File: src/rtl/tappy_pkg.sv
// tappy_pkg: shared types and frame-length helper for the serial word receiver.
package tappy_pkg;
    typedef enum logic [1:0] {PAR_NONE, PAR_EVEN, PAR_ODD} parity_t;
    typedef enum logic {EDGE_RISE, EDGE_FALL} edge_t;
    function automatic int frame_bits(input int width, input parity_t parity);
        return width + ((parity == PAR_NONE) ? 0 : 1);
    endfunction
endpackage

File: src/rtl/word_fifo.sv
// word_fifo: show-ahead DEPTH x WIDTH sync FIFO with valid/ready head and overflow pulse.
module word_fifo
    import tappy_pkg::*;
#(
    parameter int WIDTH = 8,
    parameter int DEPTH = 4
) (
    input  logic             sysclk,
    input  logic             reset_n,
    input  logic             push,
    input  logic [WIDTH-1:0] din,
    output logic [WIDTH-1:0] word,
    output logic             valid,
    input  logic             ready,
    output logic             overflow
);
    localparam int AW = $clog2(DEPTH);
    logic [WIDTH-1:0] mem [DEPTH];
    logic [AW-1:0] wr_ptr, rd_ptr;
    logic [AW:0] count;
    logic pop, full, wr;
    assign pop = valid && ready;
    assign full = count == (AW+1)'(DEPTH);
    assign wr = push && (!full || pop);
    assign valid = count != '0;
    assign word = mem[rd_ptr];
    always_ff @(posedge sysclk or negedge reset_n) begin
        if (!reset_n) begin
            for (int i = 0; i < DEPTH; i++) mem[i] <= '0;
            wr_ptr <= '0;
            rd_ptr <= '0;
            count <= '0;
            overflow <= 1'b0;
        end else begin
            if (wr) begin
                mem[wr_ptr] <= din;
                wr_ptr <= wr_ptr + AW'(1);
            end
            if (pop) rd_ptr <= rd_ptr + AW'(1);
            count <= count + (AW+1)'(wr) - (AW+1)'(pop);
            overflow <= push && full && !pop;
        end
    end
endmodule

File: src/rtl/parse_stream.sv
// parse_stream: oversampling serial-word receiver; syncs clk/dat into sysclk, assembles
// parity-checked words and queues them behind a valid/ready FIFO.
module parse_stream
    import tappy_pkg::*;
#(
    parameter int WIDTH       = 8,
    parameter int MSB_FIRST   = 0,
    parameter int SAMPLE_EDGE = 0,
    parameter int PARITY      = 0,
    parameter int GAP_CYCLES  = 64,
    parameter int DEPTH       = 4
) (
    input  logic             sysclk,
    input  logic             reset_n,
    input  logic             clk,
    input  logic             dat,
    output logic [WIDTH-1:0] word,
    output logic             valid,
    input  logic             ready,
    output logic             busy,
    output logic             overflow,
    output logic             frame_err,
    output logic             parity_err
);
    localparam parity_t PAR = parity_t'(PARITY);
    localparam int FRAME = frame_bits(WIDTH, PAR);
    localparam int BW = $clog2(FRAME + 1);
    localparam int GW = $clog2(GAP_CYCLES + 2);
    logic [2:0] clk_s;
    logic [1:0] dat_s;
    logic [WIDTH-1:0] shreg, shifted, push_word;
    logic [BW-1:0] bit_cnt;
    logic [GW-1:0] gap_cnt;
    logic par_acc, push, sample, bit_in, last, timeout, par_ok;
    assign sample = (edge_t'(SAMPLE_EDGE) == EDGE_FALL) ? (clk_s[2] && !clk_s[1])
                                                         : (clk_s[1] && !clk_s[2]);
    assign bit_in = dat_s[1];
    assign busy = bit_cnt != '0;
    assign last = bit_cnt == BW'(FRAME - 1);
    assign timeout = (GAP_CYCLES != 0) && busy && gap_cnt == GW'(GAP_CYCLES - 1);
    assign par_ok = (PAR == PAR_NONE) || ((par_acc ^ bit_in) == (PAR == PAR_ODD));
    // Both shift directions keep the first bit received at the configured end of the word.
    assign shifted = (MSB_FIRST != 0) ? WIDTH'({shreg, bit_in}) : WIDTH'({bit_in, shreg} >> 1);
    always_ff @(posedge sysclk or negedge reset_n) begin
        if (!reset_n) begin
            clk_s <= '0;
            dat_s <= '0;
            shreg <= '0;
            push_word <= '0;
            bit_cnt <= '0;
            gap_cnt <= '0;
            par_acc <= 1'b0;
            push <= 1'b0;
            frame_err <= 1'b0;
            parity_err <= 1'b0;
        end else begin
            clk_s <= {clk_s[1:0], clk};
            dat_s <= {dat_s[0], dat};
            push <= sample && last && par_ok;
            parity_err <= sample && last && !par_ok;
            frame_err <= !sample && timeout;
            if (sample) begin
                if (bit_cnt < BW'(WIDTH)) shreg <= shifted;
                push_word <= (PAR == PAR_NONE) ? shifted : shreg;
                par_acc <= last ? 1'b0 : par_acc ^ bit_in;
                bit_cnt <= last ? '0 : bit_cnt + BW'(1);
                gap_cnt <= '0;
            end else if (timeout) begin
                bit_cnt <= '0;
                par_acc <= 1'b0;
                gap_cnt <= '0;
            end else begin
                gap_cnt <= busy ? gap_cnt + GW'(1) : '0;
            end
        end
    end
    word_fifo #(.WIDTH(WIDTH), .DEPTH(DEPTH)) fifo (
        .sysclk(sysclk),
        .reset_n(reset_n),
        .push(push),
        .din(push_word),
        .word(word),
        .valid(valid),
        .ready(ready),
        .overflow(overflow)
    );
endmodule

File: config.mk
export PLATFORM = ihp-sg13g2
export DESIGN_NAME = parse_stream
export DESIGN_NICKNAME = d
export VERILOG_FILES = /design/src/rtl/tappy_pkg.sv /design/src/rtl/word_fifo.sv /design/src/rtl/parse_stream.sv
export SDC_FILE = /design/constraint.sdc
export NUM_CORES = 1
export LEC_CHECK = 0
export ABC_AREA = 1
export ABC_CLOCK_PERIOD_IN_PS = 2300
export BUFFER_PORTS_ARGS = -buffer_cell sg13g2_buf_1
export CORE_MARGIN = 22
export CORE_UTILIZATION = 35
export CTS_CLUSTER_SIZE = 5
export DETAILED_ROUTE_END_ITERATION = 10
export GPL_ROUTABILITY_DRIVEN = 0
export PLACE_DENSITY = 0.59
export RECOVER_POWER = 100
export SKIP_LAST_GASP = 1
export SLEW_MARGIN = 20
export SYNTH_ARGS = -nofsm -noshare
export SYNTH_HDL_FRONTEND = slang
export SYNTH_HIERARCHICAL = 1
export SYNTH_SLANG_ARGS = --single-unit
File: constraint.sdc
create_clock -name sysclk -period 2.3 [get_ports sysclk]
set_input_delay 0.23 -clock sysclk [delete_from_list [all_inputs] [get_ports sysclk]]
set_output_delay 0.23 -clock sysclk [all_outputs]
set_load 0.01 [all_outputs]
=== Yosys cells after proc, flatten, opt, wreduce, memory -nomap -nowiden ===
Cells that the tools add are included.
W data, S select, Z words.

* Flip-flop bits (word level): 74
* Bits of input ports: 5
* Output and inout bits: 13
* Word-level logic and storage cells: 61

* $add $sub $neg: 6
* Order comparisons: 4
* Equality and inequality tests: 3
* Mux-type cells: 12
* Bitwise operators: 2
* Reduce and logical (&&, ||, !) cells: 18

{| class="wikitable"
|+ Operator list
! operator !! count
|-
| $bwmux W32 || 1
|-
| $mux W8 || 3
|-
| $mux W7 || 3
|-
| $bmux W8 S2 || 1
|-
| $demux W8 S2 || 1
|-
| $mux W4 || 3
|-
| $logic_and A1 B1 Y1 || 9
|-
| $add A7 B1 Y7 const B || 1
|-
| $eq A7 B6 Y1 const B || 1
|-
| $ge A3 B3 Y1 const B || 2
|-
| $not A2 Y3 || 2
|-
| $add A2 B1 Y2 const B || 2
|-
| $add A4 B1 Y4 const B || 1
|-
| $eq A4 B3 Y1 const B || 1
|-
| $logic_not A1 Y1 || 4
|-
| $lt A4 B4 Y1 const B || 1
|-
| $reduce_bool A4 Y1 || 1
|-
| $add A3 B1 Y3 || 1
|-
| $eq A3 B3 Y1 const B || 1
|-
| $lt A3 B1 Y1 const B || 1
|-
| $reduce_bool A3 Y1 || 1
|-
| $sub A3 B1 Y3 || 1
|-
| $reduce_and A2 Y1 || 1
|-
| $reduce_bool A2 Y1 || 1
|-
| $logic_or A1 B1 Y1 || 1
|}

=== Longest topological paths before layout ===
Gate-level depths: netlist of run 1.

* Depth after elaboration: 6
* Gate-level depth with buffers: 9
* Mapped depth without buffers: 9

=== Modules after synthesis ===
Netlist of run 1, hierarchy kept.

{| class="wikitable"
|+ By module, submodules not included
! module !! times used !! cells an instance !! area an instance (µm²) !! seq. area each (µm²)
|-
| word_fifo || 1 || 199 || 3427.1 || 1959.6
|-
| parse_stream || 1 || 124 || 2340.6 || 1616.6
|}

=== Least setup slack after synthesis of run 1 ===
No wires, ideal clock.

* Kind: register to output
* Start: register fifo.rd_ptr[0]
* End: output port word[5]
* Arrival: 0.704 ns
* Required time: 2.070 ns
* Slack: 1.366 ns
* Stages on the path, launching flop included: 6
* Buffers on the path: 2
* Path through: dfrbpq_1 -> buf_1 -> inv_1 -> buf_2 -> nand2_1 -> a22oi_1

* Word-level cells in the longest chain between the ends: 4

{| class="wikitable"
|+ Ends and longest elaborated chain
! what !! RTL line !! source
|-
| from (decl) || word_fifo.sv:19 || <nowiki>logic [AW-1:0] wr_ptr, rd_ptr;</nowiki>
|-
| from (signal assigned) || word_fifo.sv:39 || <nowiki>if (pop) rd_ptr <= rd_ptr + AW'(1);</nowiki>
|-
| $not A2 Y3 (not written as such) || word_fifo.sv:26 || <nowiki>assign word = mem[rd_ptr];</nowiki>
|-
| $bmux W8 S2 || word_fifo.sv:26 ||
|-
| $mux W8 (not written as such) (2 in series) || word_fifo.sv:26 ||
|-
| to (decl) || parse_stream.sv:17 || <nowiki>output logic [WIDTH-1:0] word,</nowiki>
|}

Every way passes these cells. The select of a mux whose other input is x is not followed.

=== Final worst setup path of run 1 ===
* Start: register fifo.rd_ptr[0]
* End: output port word[6]

The elaborated chain is that of the path after synthesis.

==> results of run 1 <==
[power groups by stage]
stage,registers [W],logic [W],clock network (W)
after global placement,0.00212,0.000586,0
after detailed placement,0.00212,0.000594,0
after CTS,0.00211,0.000598,0.000884
after floorplan,0.00209,0.000422,0
final,0.00210,0.000579,0.000865
after global routing,0.00212,0.000662,0.000932
[cell usage after synthesis, drive strengths merged (3+ instances only)]
master and count:
o21ai 24, dfrbpq 73, buf 12, nor2b 3
nand2 60, a21oi 43, inv 32, nand3 9
nor3 10, nand2b 3, a22oi 8, xnor2 5
nor2 36
[layout make-up]
class	instances	share of cell area, %
flip-flops and latches	73	56.5
multi-input cells	205	28.0
clock buffers	17	6.19
repair buffers	46	5.56
inverters	32	3.01
clock inverters	7	0.602
tie cells	1	0.115
[cell families (layout without fill, tap and decap cells)]
kind of cell              count (synthesis)  after routing  synth area share [%]
xor gates and xnor gates                  6              6                  1.51
AOI/OAI and AO/OA                        75             75                  12.5
buffers and inverters                    44            102                  6.04
other                                     1              1                 0.126
and+or+nand+nor                         123            123                  17.5
muxes                                     1              1                 0.315
DFF                                      73             73                  62.0
[sequential cells by signal (all words and copies together), names as in the netlist, 3 cells and up]
signal,flops
fifo/count,3
clk_s,3
gap_cnt,7
shreg,7
bit_cnt,4
fifo/mem,32
push_word,8
[worst paths after layout]
kind / startpoint / to / slack (ns) / cells past startpoint
min in group asynchronous: reset_n / dat_s[0]$_DFF_PN0_ / 0.16 / 1
worst min-delay path: ready / fifo/overflow$_DFF_PN0_ / 0.07 / 2
max in group asynchronous: reset_n / fifo/overflow$_DFF_PN0_ / 1.41 / 4
worst max register to register: fifo/count[0]$_DFF_PN0_ / fifo/mem[11]$_DFFE_PN0P_ / 0.96 / 7
worst max-delay path: fifo/rd_ptr[0]$_DFFE_PN0P_ / word[6] / 0.81 / 5
worst min register to register: dat_s[0]$_DFF_PN0_ / dat_s[1]$_DFF_PN0_ / 0.20 / 0
[stage by stage]
stage / area (µm²) / total power, W / utilization (%) / hold slack, ns / worst slack, ns
final: 6330 / 0.00355 / 39.6 / 0.0670 / 0.812
after global routing: 6330 / 0.00371 / 39.6 / 0.0585 / 0.671
after CTS: 6400 / 0.00359 / 40.0 / 0.0678 / 0.804
after global placement: 5930 / 0.00271 / 37.1 / 0.185 / 1.09
after detailed placement: 5930 / 0.00272 / 37.1 / 0.184 / 1.05
after floorplan: 5770 / 0.00251 / - / 0.184 / 1.37
[layout by cell type, fill, tap and decap left out, drive strengths merged]
cell,count
nor2b,3
dlygate4sd3,2
buf,61
nand2b,3
xnor2,5
nand3,9
nor2,36
a22oi,8
a21oi,43
nand3b,1
mux2,1
nor4,1
nand2,60
nor3,10
inv,39
xor2,1
dfrbpq,73
o21ai,24
tielo,1
[per-layer routing]
layer / part of all wire, % / vias to the layer above / GRT usage [%] / routed length [µm]
Metal1: - / 1226 / - / -
Metal2: 55 / 966 / 10.0 / 4430
Metal3: 45 / 7 / 6.59 / 3640
Metal4: 0.14 / 0 / 0 / 11
Metal5: 0 / - / 0 / 0
==> impl_metrics.toml, run 1 <==
[drt]
drt-wirelength-per-cell_um = 21.2
drc = 0
antenna_left = 0
wl_um = 8090
vias = 2199
via_per_inst = 5.77
initialDrtViolationCount = 64
first_pass_iters = 4

[placed_design]
place.port_buffers = 16
dpl.cell_count = 355
dp_hpwl_um = 6050

[global_routing]
first_global_vias = 2273
grt_max_degree = 17
globalRouteOverflowTotal = 0
antenna_found_initial = 0
grt_pass1_wl_um = 13300
grt.total_usage_pct = 4.06

[synthesis]
synth.area.top_cells = "dfrbpq_1, nand2_1, a21oi_1"
synth_seq_cells = 73
postSynthCellCount = 323
synth_area_per_cell_um2 = 17.9
syn_nets = 328
yosysUniqueCellTypes = 26
syn_area_um2 = 5770
ys_seq_area_share_pct = 62.0
synthFlopType = "dfrbpq_1"
yosys_warnings = 4
synth_top_cell_area_share_pct = 62.0
synth_area_leader_cell = "dfrbpq_1"

[cts]
clk_latency_ns = 0.34
clk_pin_slew_ns = 0.03
cts_setup_buffers = 0
cts_buffers = 17
cts_tree = "done"
root_buffer = "buf_4"
htree_levels = 4
clockBufferDepth = 2
post_cts_resized = 0
postCtsHoldBufs = 2
cts_sinks = 73

[timing]
tightestPinTransition_ns = 0.402
maxSlewHeadroom_pct = 84.0
final_hold_viol_count = 0
max_freq_ghz = 0.672
period_share_pct = 64.7
fin_skew_ns = 0.00718
timing_max_transition_violations_final = 0
period_needed_ns = 1.49
drv_fanout = 1
report.final.setup_viol = 0
fin_setup_tns_ns = 0
rsz0062_at_grt = "false"

[final_layout]
fillers = 997
regArea_um2 = 3580
fin_cells = 381
area_growth_pct = 9.72
antenna_cells = 0
layout.nets = 381
drive_above_1_share_pct = 6.56
multiInputGateArea_um2 = 1770

[critical_path]
worstPathArrival_ns = 1.26
cp-end-kind = "output pin"
critical_path.slowest_cell = "dfrbpq_1"
cp_max_fo = 8
max_stage_delay_ns = 0.24
criticalPathCategory = "reg -> out"
worstPathRequired_ns = 2.07
cpMostUsedCell = "buf_1"
crit_buf_inv = 3
start_kind = "flop"
cp_cell_sequence = "buf_1, buf_1, a21oi_1, a22oi_1, buf_1"
path_delay_family = "buffers and inverters"

[pwr]
power_leakage_nw = 633
swShare_pct = 22.2
p_clk_share_pct = 24.4
power.share.sequential_pct = 59.3
ir_drop_v = 0.00490
p_sw_w = 0.000788
p_int_w = 0.00276
powerDensity_nw_per_um2 = 561
combinationalPowerShare_pct = 16.3

[floorplan]
initial_core_util_pct = 36.1
rows = 33
die_x_um = 172
pin_count = 18
n_tap_cell = 0
dieArea_um2 = 29700
fp.coreArea_um2 = 16000
fp.dieH_um = 172

[worst_hold_path]
hold_path_class = "in -> reg"

[status]
status = "finished with violations"
violations = "max-fanout violations"

[job]
drv_cap = 0
No activity file was read; power rests on OpenSTA's default activity.
==> run 2: changes to the inputs <==
--- a/config.mk
+++ b/config.mk
@@ -5,8 +5,8 @@
 export SDC_FILE = /design/constraint.sdc
 export NUM_CORES = 1
 export LEC_CHECK = 0
-export ABC_AREA = 1
-export ABC_CLOCK_PERIOD_IN_PS = 2300
+export ABC_AREA = 0
+export ABC_CLOCK_PERIOD_IN_PS = 1400
 export BUFFER_PORTS_ARGS = -buffer_cell sg13g2_buf_1
 export CORE_MARGIN = 22
 export CORE_UTILIZATION = 35
==> constraint.sdc (replaced) <==
create_clock -name sysclk -period 1.4 [get_ports sysclk]
set_input_delay 0.14 -clock sysclk [delete_from_list [all_inputs] [get_ports sysclk]]
set_output_delay 0.14 -clock sysclk [all_outputs]
set_load 0.01 [all_outputs]
==> run 2 against run 1 <==
Against the previous run:
- the flow still finishes with violations (max-fanout violations)
- global-route usage decreased by 0.26 points
- via count decreased by 24%
- routed wire length decreased by 9.1%
- area after synthesis decreased by 0.94%
- critical path depth decreased by 2
- worst hold slack improved by 0.0095 ns
- power increased by 63%
- final area decreased by 1.3%
- cell count decreased by 29%
- clock-buffer cell count unchanged
- highest routed layer unchanged
==> impl_metrics.toml, run 2 <==
[drt]
drc = 0
initialDrtViolationCount = 76
via_per_inst = 6.18
first_pass_iters = 4
wl_um = 7350
antenna_left = 0
drt-wirelength-per-cell_um = 27.2
vias = 1668

[placed_design]
pre_cts_ws_ns = 0.249
place.port_buffers = 16
dp_hpwl_um = 5240

[cts]
clk_latency_ns = 0.33
cts_sinks = 73
htree_levels = 4
clk_pin_slew_ns = 0.03
cts_tree = "done"
postCtsHoldBufs = 2
root_buffer = "buf_4"
cts_buffers = 17
cts_setup_buffers = 0
clockBufferDepth = 2
post_cts_resized = 0

[timing]
maxSlewHeadroom_pct = 82.2
period_share_pct = 92.6
fin_setup_tns_ns = 0
fin_skew_ns = 0.00266
report.final.setup_viol = 0
timing_max_transition_violations_final = 0
tightestPinTransition_ns = 0.447
rsz0062_at_grt = "false"
max_freq_ghz = 0.771
whs_ns = 0.0765
fin_ws_ns = 0.103
drv_fanout = 1
final_hold_viol_count = 0
period_needed_ns = 1.30

[critical_path]
cp_max_fo = 8
cp-end-kind = "output pin"
start_kind = "flop"
critical_path.slowest_cell = "mux4_1"
crit_buf_inv = 2
max_stage_delay_ns = 0.29
worstPathArrival_ns = 1.16
criticalPathCategory = "reg -> out"
path_delay_family = "buffers and inverters"
cp_cell_sequence = "buf_2, mux4_1, buf_1"
worstPathRequired_ns = 1.26

[final_layout]
largest-register = "fifo/mem"
antenna_cells = 0
reg_top3 = "fifo/mem: 32 flops, push_word: 8 flops"
final_common_cell = "dfrbpq_1"
largest_reg_flops = 32
layout.nets = 270
fillers = 929
fin_util_pct = 39.2
area_growth_pct = 9.30
drive_above_1_share_pct = 7.04
layout_common_cells = "dfrbpq_1, mux2_1, buf_1"

[floorplan]
rows = 33
n_tap_cell = 0
initial_core_util_pct = 35.9
pin_count = 18
dieArea_um2 = 29500
fp.coreArea_um2 = 15900
die_x_um = 172
fp.dieH_um = 172

[pwr]
combinationalPowerShare_pct = 13.2
p_sw_w = 0.00104
power.share.sequential_pct = 62.3
p_int_w = 0.00475
power_leakage_nw = 645
p_clk_share_pct = 24.4
swShare_pct = 17.9
ir_drop_v = 0.00524
powerDensity_nw_per_um2 = 927

[synthesis]
synthFlopType = "dfrbpq_1"
yosysUniqueCellTypes = 31
synth_compound_area_share_pct = 2.41
synth-simple-area-share_pct = 8.80
synth.area.top_cells = "dfrbpq_1, mux2_1, mux4_1"
syn_area_um2 = 5710
synth_xor_area_share_pct = 2.79
postSynthCellCount = 219
synthTopCellsByCount = "dfrbpq_1, mux2_1, nor2_1"
ys_seq_area_share_pct = 62.6
synth_area_per_cell_um2 = 26.1
synth_area_leader_cell = "dfrbpq_1"
synth_most_common_cell = "dfrbpq_1"
synth_comb_area_leader = "multiplexers"
yosys_warnings = 4
syn_nets = 224
synth_top_cell_area_share_pct = 62.6
muxShareOfSynthArea_pct = 20.3
synth_seq_cells = 73

[job]
drv_cap = 0

[global_routing]
grt_pass1_wl_um = 12000
antenna_found_initial = 0
grt.total_usage_pct = 3.80
grt_max_degree = 17
globalRouteOverflowTotal = 0
first_global_vias = 1910

[worst_hold_path]
hold_path_class = "in -> reg"

[status]
status = "finished with violations"
violations = "max-fanout violations"
## run 2: cell types whose count changed in the layout (fill, tap and decap cells not counted), sizes merged, moves of 9 or more
cell / previous run / this run
o21ai: 24 / 9
nor2: 36 / 14
inv: 39 / 10
buf: 61 / 52
a21oi: 43 / 3
nand2: 60 / 10
mux2: 1 / 47
nor3: 10 / 0
## run 2: logic make-up after synthesis
family | after synthesis
buffers and inverters | 13
AND/OR/NAND/NOR | 52
AO/OA/AOI/OAI | 14
other | 1
multiplexers | 55
flip-flops | 73
XOR/XNOR | 11
## run 2: metal layers
layer | vias to the layer above | routed length (µm) | track usage (%)
Metal1 | 940 | - | -
Metal2 | 722 | 3910 | 9.02
Metal3 | 6 | 3440 | 6.46
Metal4 | 0 | 11 | 0
Metal5 | - | 0 | 0
## run 2: final timing paths
check                      cells after the start                       start  slack [ns]                         end
max in group asynchronous                      3                     reset_n        0.78        gap_cnt[1]$_DFF_PN0_
max reg2reg                                    4     fifo/count[1]$_DFF_PN0_        0.23    fifo/mem[31]$_DFFE_PN0P_
min                                            3                       ready        0.08  fifo/rd_ptr[0]$_DFFE_PN0P_
max                                            3  fifo/rd_ptr[0]$_DFFE_PN0P_        0.10                     word[7]
min in group asynchronous                      1                     reset_n        0.11     fifo/mem[0]$_DFFE_PN0P_
min reg2reg                                    0          dat_s[0]$_DFF_PN0_        0.19          dat_s[1]$_DFF_PN0_
## run 2: per-stage QoR
stage / cell area, µm² / power, W / std cells
3_3_place_gp: 5820 / 0.00442 / 244
5_1_grt: 6250 / 0.00603 / 270
3_5_place_dp: 5820 / 0.00443 / 244
6_report: 6250 / 0.00579 / 270
2_1_floorplan: 5710 / 0.00421 / 219
4_1_cts: 6290 / 0.00586 / 270
## run 2: area by class of cell
cell class	instances	area, µm²	share of cell area [%]
sequential	73	3580	57.3
inverter	3	16.3	0.261
tie	1	7.26	0.116
timing repair buffer	37	288	4.62
clock inverter	7	38.1	0.610
clock buffer	17	392	6.28
multi-input combinational	132	1930	30.9
## run 2: power groups by stage
stage               clock (W)  combinational (W)  sequential (W)
floorplan                   0           0.000652         0.00356
global placement            0           0.000778         0.00364
global route          0.00152           0.000840         0.00367
finish                0.00141           0.000767         0.00361
detailed placement          0           0.000783         0.00365
CTS                   0.00145           0.000791         0.00362
## run 2: worst reg2reg max path, stage delays in order, from the launching register on
cell,delay (ns)
dfrbpq_1,0.25
nor2_1,0.11
nand2_1,0.08
nand3_1,0.39
mux2_1,0.23
==> run 3: changes to the inputs <==
--- a/config.mk
+++ b/config.mk
@@ -10,7 +10,6 @@
 export BUFFER_PORTS_ARGS = -buffer_cell sg13g2_buf_1
 export CORE_MARGIN = 22
 export CORE_UTILIZATION = 35
-export CTS_CLUSTER_SIZE = 5
 export DETAILED_ROUTE_END_ITERATION = 10
 export GPL_ROUTABILITY_DRIVEN = 0
 export PLACE_DENSITY = 0.59
@@ -19,5 +18,4 @@
 export SLEW_MARGIN = 20
 export SYNTH_ARGS = -nofsm -noshare
 export SYNTH_HDL_FRONTEND = slang
-export SYNTH_HIERARCHICAL = 1
 export SYNTH_SLANG_ARGS = --single-unit
==> run 3 against run 2 <==
Against the previous run:
- the run still ends with max-fanout violations unresolved
- sequential share of layout area grew 0.17 points
- setup slack gained 0.027 ns
- final area shrank 0.29%
- routed wire length grew 0.99%
- sequential power is essentially flat
- first-iteration DRC count shrank 30%
- global-route usage is essentially flat
- cell count shrank 1.1%
- combinational power shrank 18%
- critical path depth is the same
- critical endpoint is now word[2]
- largest cell class unchanged
==> impl_metrics.toml, run 3 <==
[final_layout]
largest-register = "fifo.mem"
fin_util_pct = 39.2
antenna_cells = 0
fillers = 938
fin_cells = 267
final_common_cell = "dfrbpq_1"
multiInputGateArea_um2 = 1920
reg_top3 = "fifo.mem: 32 flops, push_word: 8 flops"
drive_above_1_share_pct = 7.12
regArea_um2 = 3580
layout.nets = 267
layout_common_cells = "dfrbpq_1, mux2_1, buf_1"
area_growth_pct = 9.26
largest_reg_flops = 32

[synthesis]
yosysUniqueCellTypes = 29
synth_most_common_cell = "dfrbpq_1"
synth_area_per_cell_um2 = 26.1
synthFlopType = "dfrbpq_1"
synth_top_cell_area_share_pct = 62.8
ys_seq_area_share_pct = 62.8
syn_nets = 223
synth_area_leader_cell = "dfrbpq_1"
synth_seq_cells = 73
postSynthCellCount = 218
yosys_warnings = 1
synth.area.top_cells = "dfrbpq_1, mux2_1, mux4_1"
synthTopCellsByCount = "dfrbpq_1, mux2_1, nor2_1"
syn_area_um2 = 5700

[global_routing]
antenna_found_initial = 0
grt_max_degree = 17
globalRouteOverflowTotal = 0
grt.total_usage_pct = 3.80
grt_pass1_wl_um = 11900
first_global_vias = 1928

[pwr]
powerDensity_nw_per_um2 = 905
ir_drop_v = 0.00686
power_leakage_nw = 639

[floorplan]
n_tap_cell = 0
initial_core_util_pct = 35.9
fp.coreArea_um2 = 15900
pin_count = 18
fp.dieH_um = 172
dieArea_um2 = 29400
die_x_um = 172
rows = 33

[critical_path]
cp-end-kind = "output pin"
worstPathRequired_ns = 1.26
worstPathArrival_ns = 1.13
cp_max_fo = 7
criticalPathCategory = "reg -> out"
start_kind = "flop"

[timing]
final_hold_viol_count = 0
fin_setup_tns_ns = 0
fin_skew_ns = 0.00212
max_freq_ghz = 0.788
period_needed_ns = 1.27
drv_fanout = 1
rsz0062_at_grt = "false"
period_share_pct = 90.7
tightestPinTransition_ns = 0.446
maxSlewHeadroom_pct = 82.2
fin_ws_ns = 0.130
timing_max_transition_violations_final = 0
whs_ns = 0.0792
report.final.setup_viol = 0

[cts]
htree_levels = 4
clockBufferDepth = 2
cts_setup_buffers = 0
post_cts_resized = 0
root_buffer = "buf_4"
cts_sinks = 73
cts_tree = "done"
clk_pin_slew_ns = 0.03
clk_latency_ns = 0.33
cts_buffers = 17
postCtsHoldBufs = 2

[drt]
drc = 0
first_pass_iters = 4
vias = 1691
antenna_left = 0
via_per_inst = 6.33
wl_um = 7430
drt-wirelength-per-cell_um = 27.8
initialDrtViolationCount = 53

[placed_design]
dp_hpwl_um = 5260
place.port_buffers = 16
pre_cts_ws_ns = 0.266
dpl.cell_count = 241

[status]
status = "finished with violations"
violations = "max-fanout violations"

[worst_hold_path]
hold_path_class = "in -> reg"

[job]
drv_cap = 0
[run 3: path summary, 6_finish.rpt]
path / slack [ns] / startpoint / end / depth (start not counted)
min in group asynchronous: 0.14 / reset_n / shreg[2]$_DFFE_PN0P_ / 1
hold reg to reg: 0.20 / dat_s[0]$_DFF_PN0_ / dat_s[1]$_DFF_PN0_ / 0
max in group asynchronous: 0.70 / reset_n / fifo.overflow$_DFF_PN0_ / 3
hold / removal: 0.08 / ready / fifo.rd_ptr[1]$_DFFE_PN0P_ / 3
setup / recovery: 0.13 / fifo.rd_ptr[0]$_DFFE_PN0P_ / word[2] / 3
setup reg to reg: 0.26 / fifo.count[1]$_DFF_PN0_ / fifo.mem[24]$_DFFE_PN0P_ / 4
[run 3: metal layers]
| layer | GRT usage (%) | up-vias | wire length [µm] |
|---|---|---|---|
| Metal5 | 0 | - | 0 |
| Metal1 | - | 925 | - |
| Metal3 | 6.65 | 7 | 3490 |
| Metal2 | 8.76 | 759 | 3910 |
| Metal4 | 0 | 0 | 28 |
[run 3: area by class of cell]
type	count	share of cell area [%]
multi-input combinational	131	30.8
clock inverter	7	0.612
clock buffer	17	6.29
tie	1	0.117
inverter	3	0.262
timing repair buffer	35	4.49
sequential	73	57.4
[run 3: kinds of logic (layout without fill, tap and decap cells)]
group                     Yosys count  in the layout  share of synthesized area (%)
muxes                              55             55                           20.3
xor gates and xnor gates           11             11                           2.80
other                               1              1                          0.127
buffers and inverters              13             62                           2.93
AOI/OAI and AO/OA                  12             12                           2.01
and+or+nand+nor                    53             53                           9.07
DFF                                73             73                           62.8
[run 3: report_power, final]
group	internal [W]	switching [W]
sequential	0.00335	0.000238
combinational	0.000448	0.000182
clock	0.000874	0.000542
total	0.00467	0.000962
[run 3: metrics by stage]
step | total power [W] | cell area [µm²]
floorplan | 0.00408 | 5700
global placement | 0.00426 | 5830
detailed placement | 0.00427 | 5830
CTS | 0.00569 | 6290
global route | 0.00584 | 6230
finish | 0.00563 | 6230
[run 3: critical path, cell delays in order (launching register included)]
cell and delay (ns):
dfrbpq_1 0.25, buf_4 0.20, mux4_1 0.26, buf_1 0.10
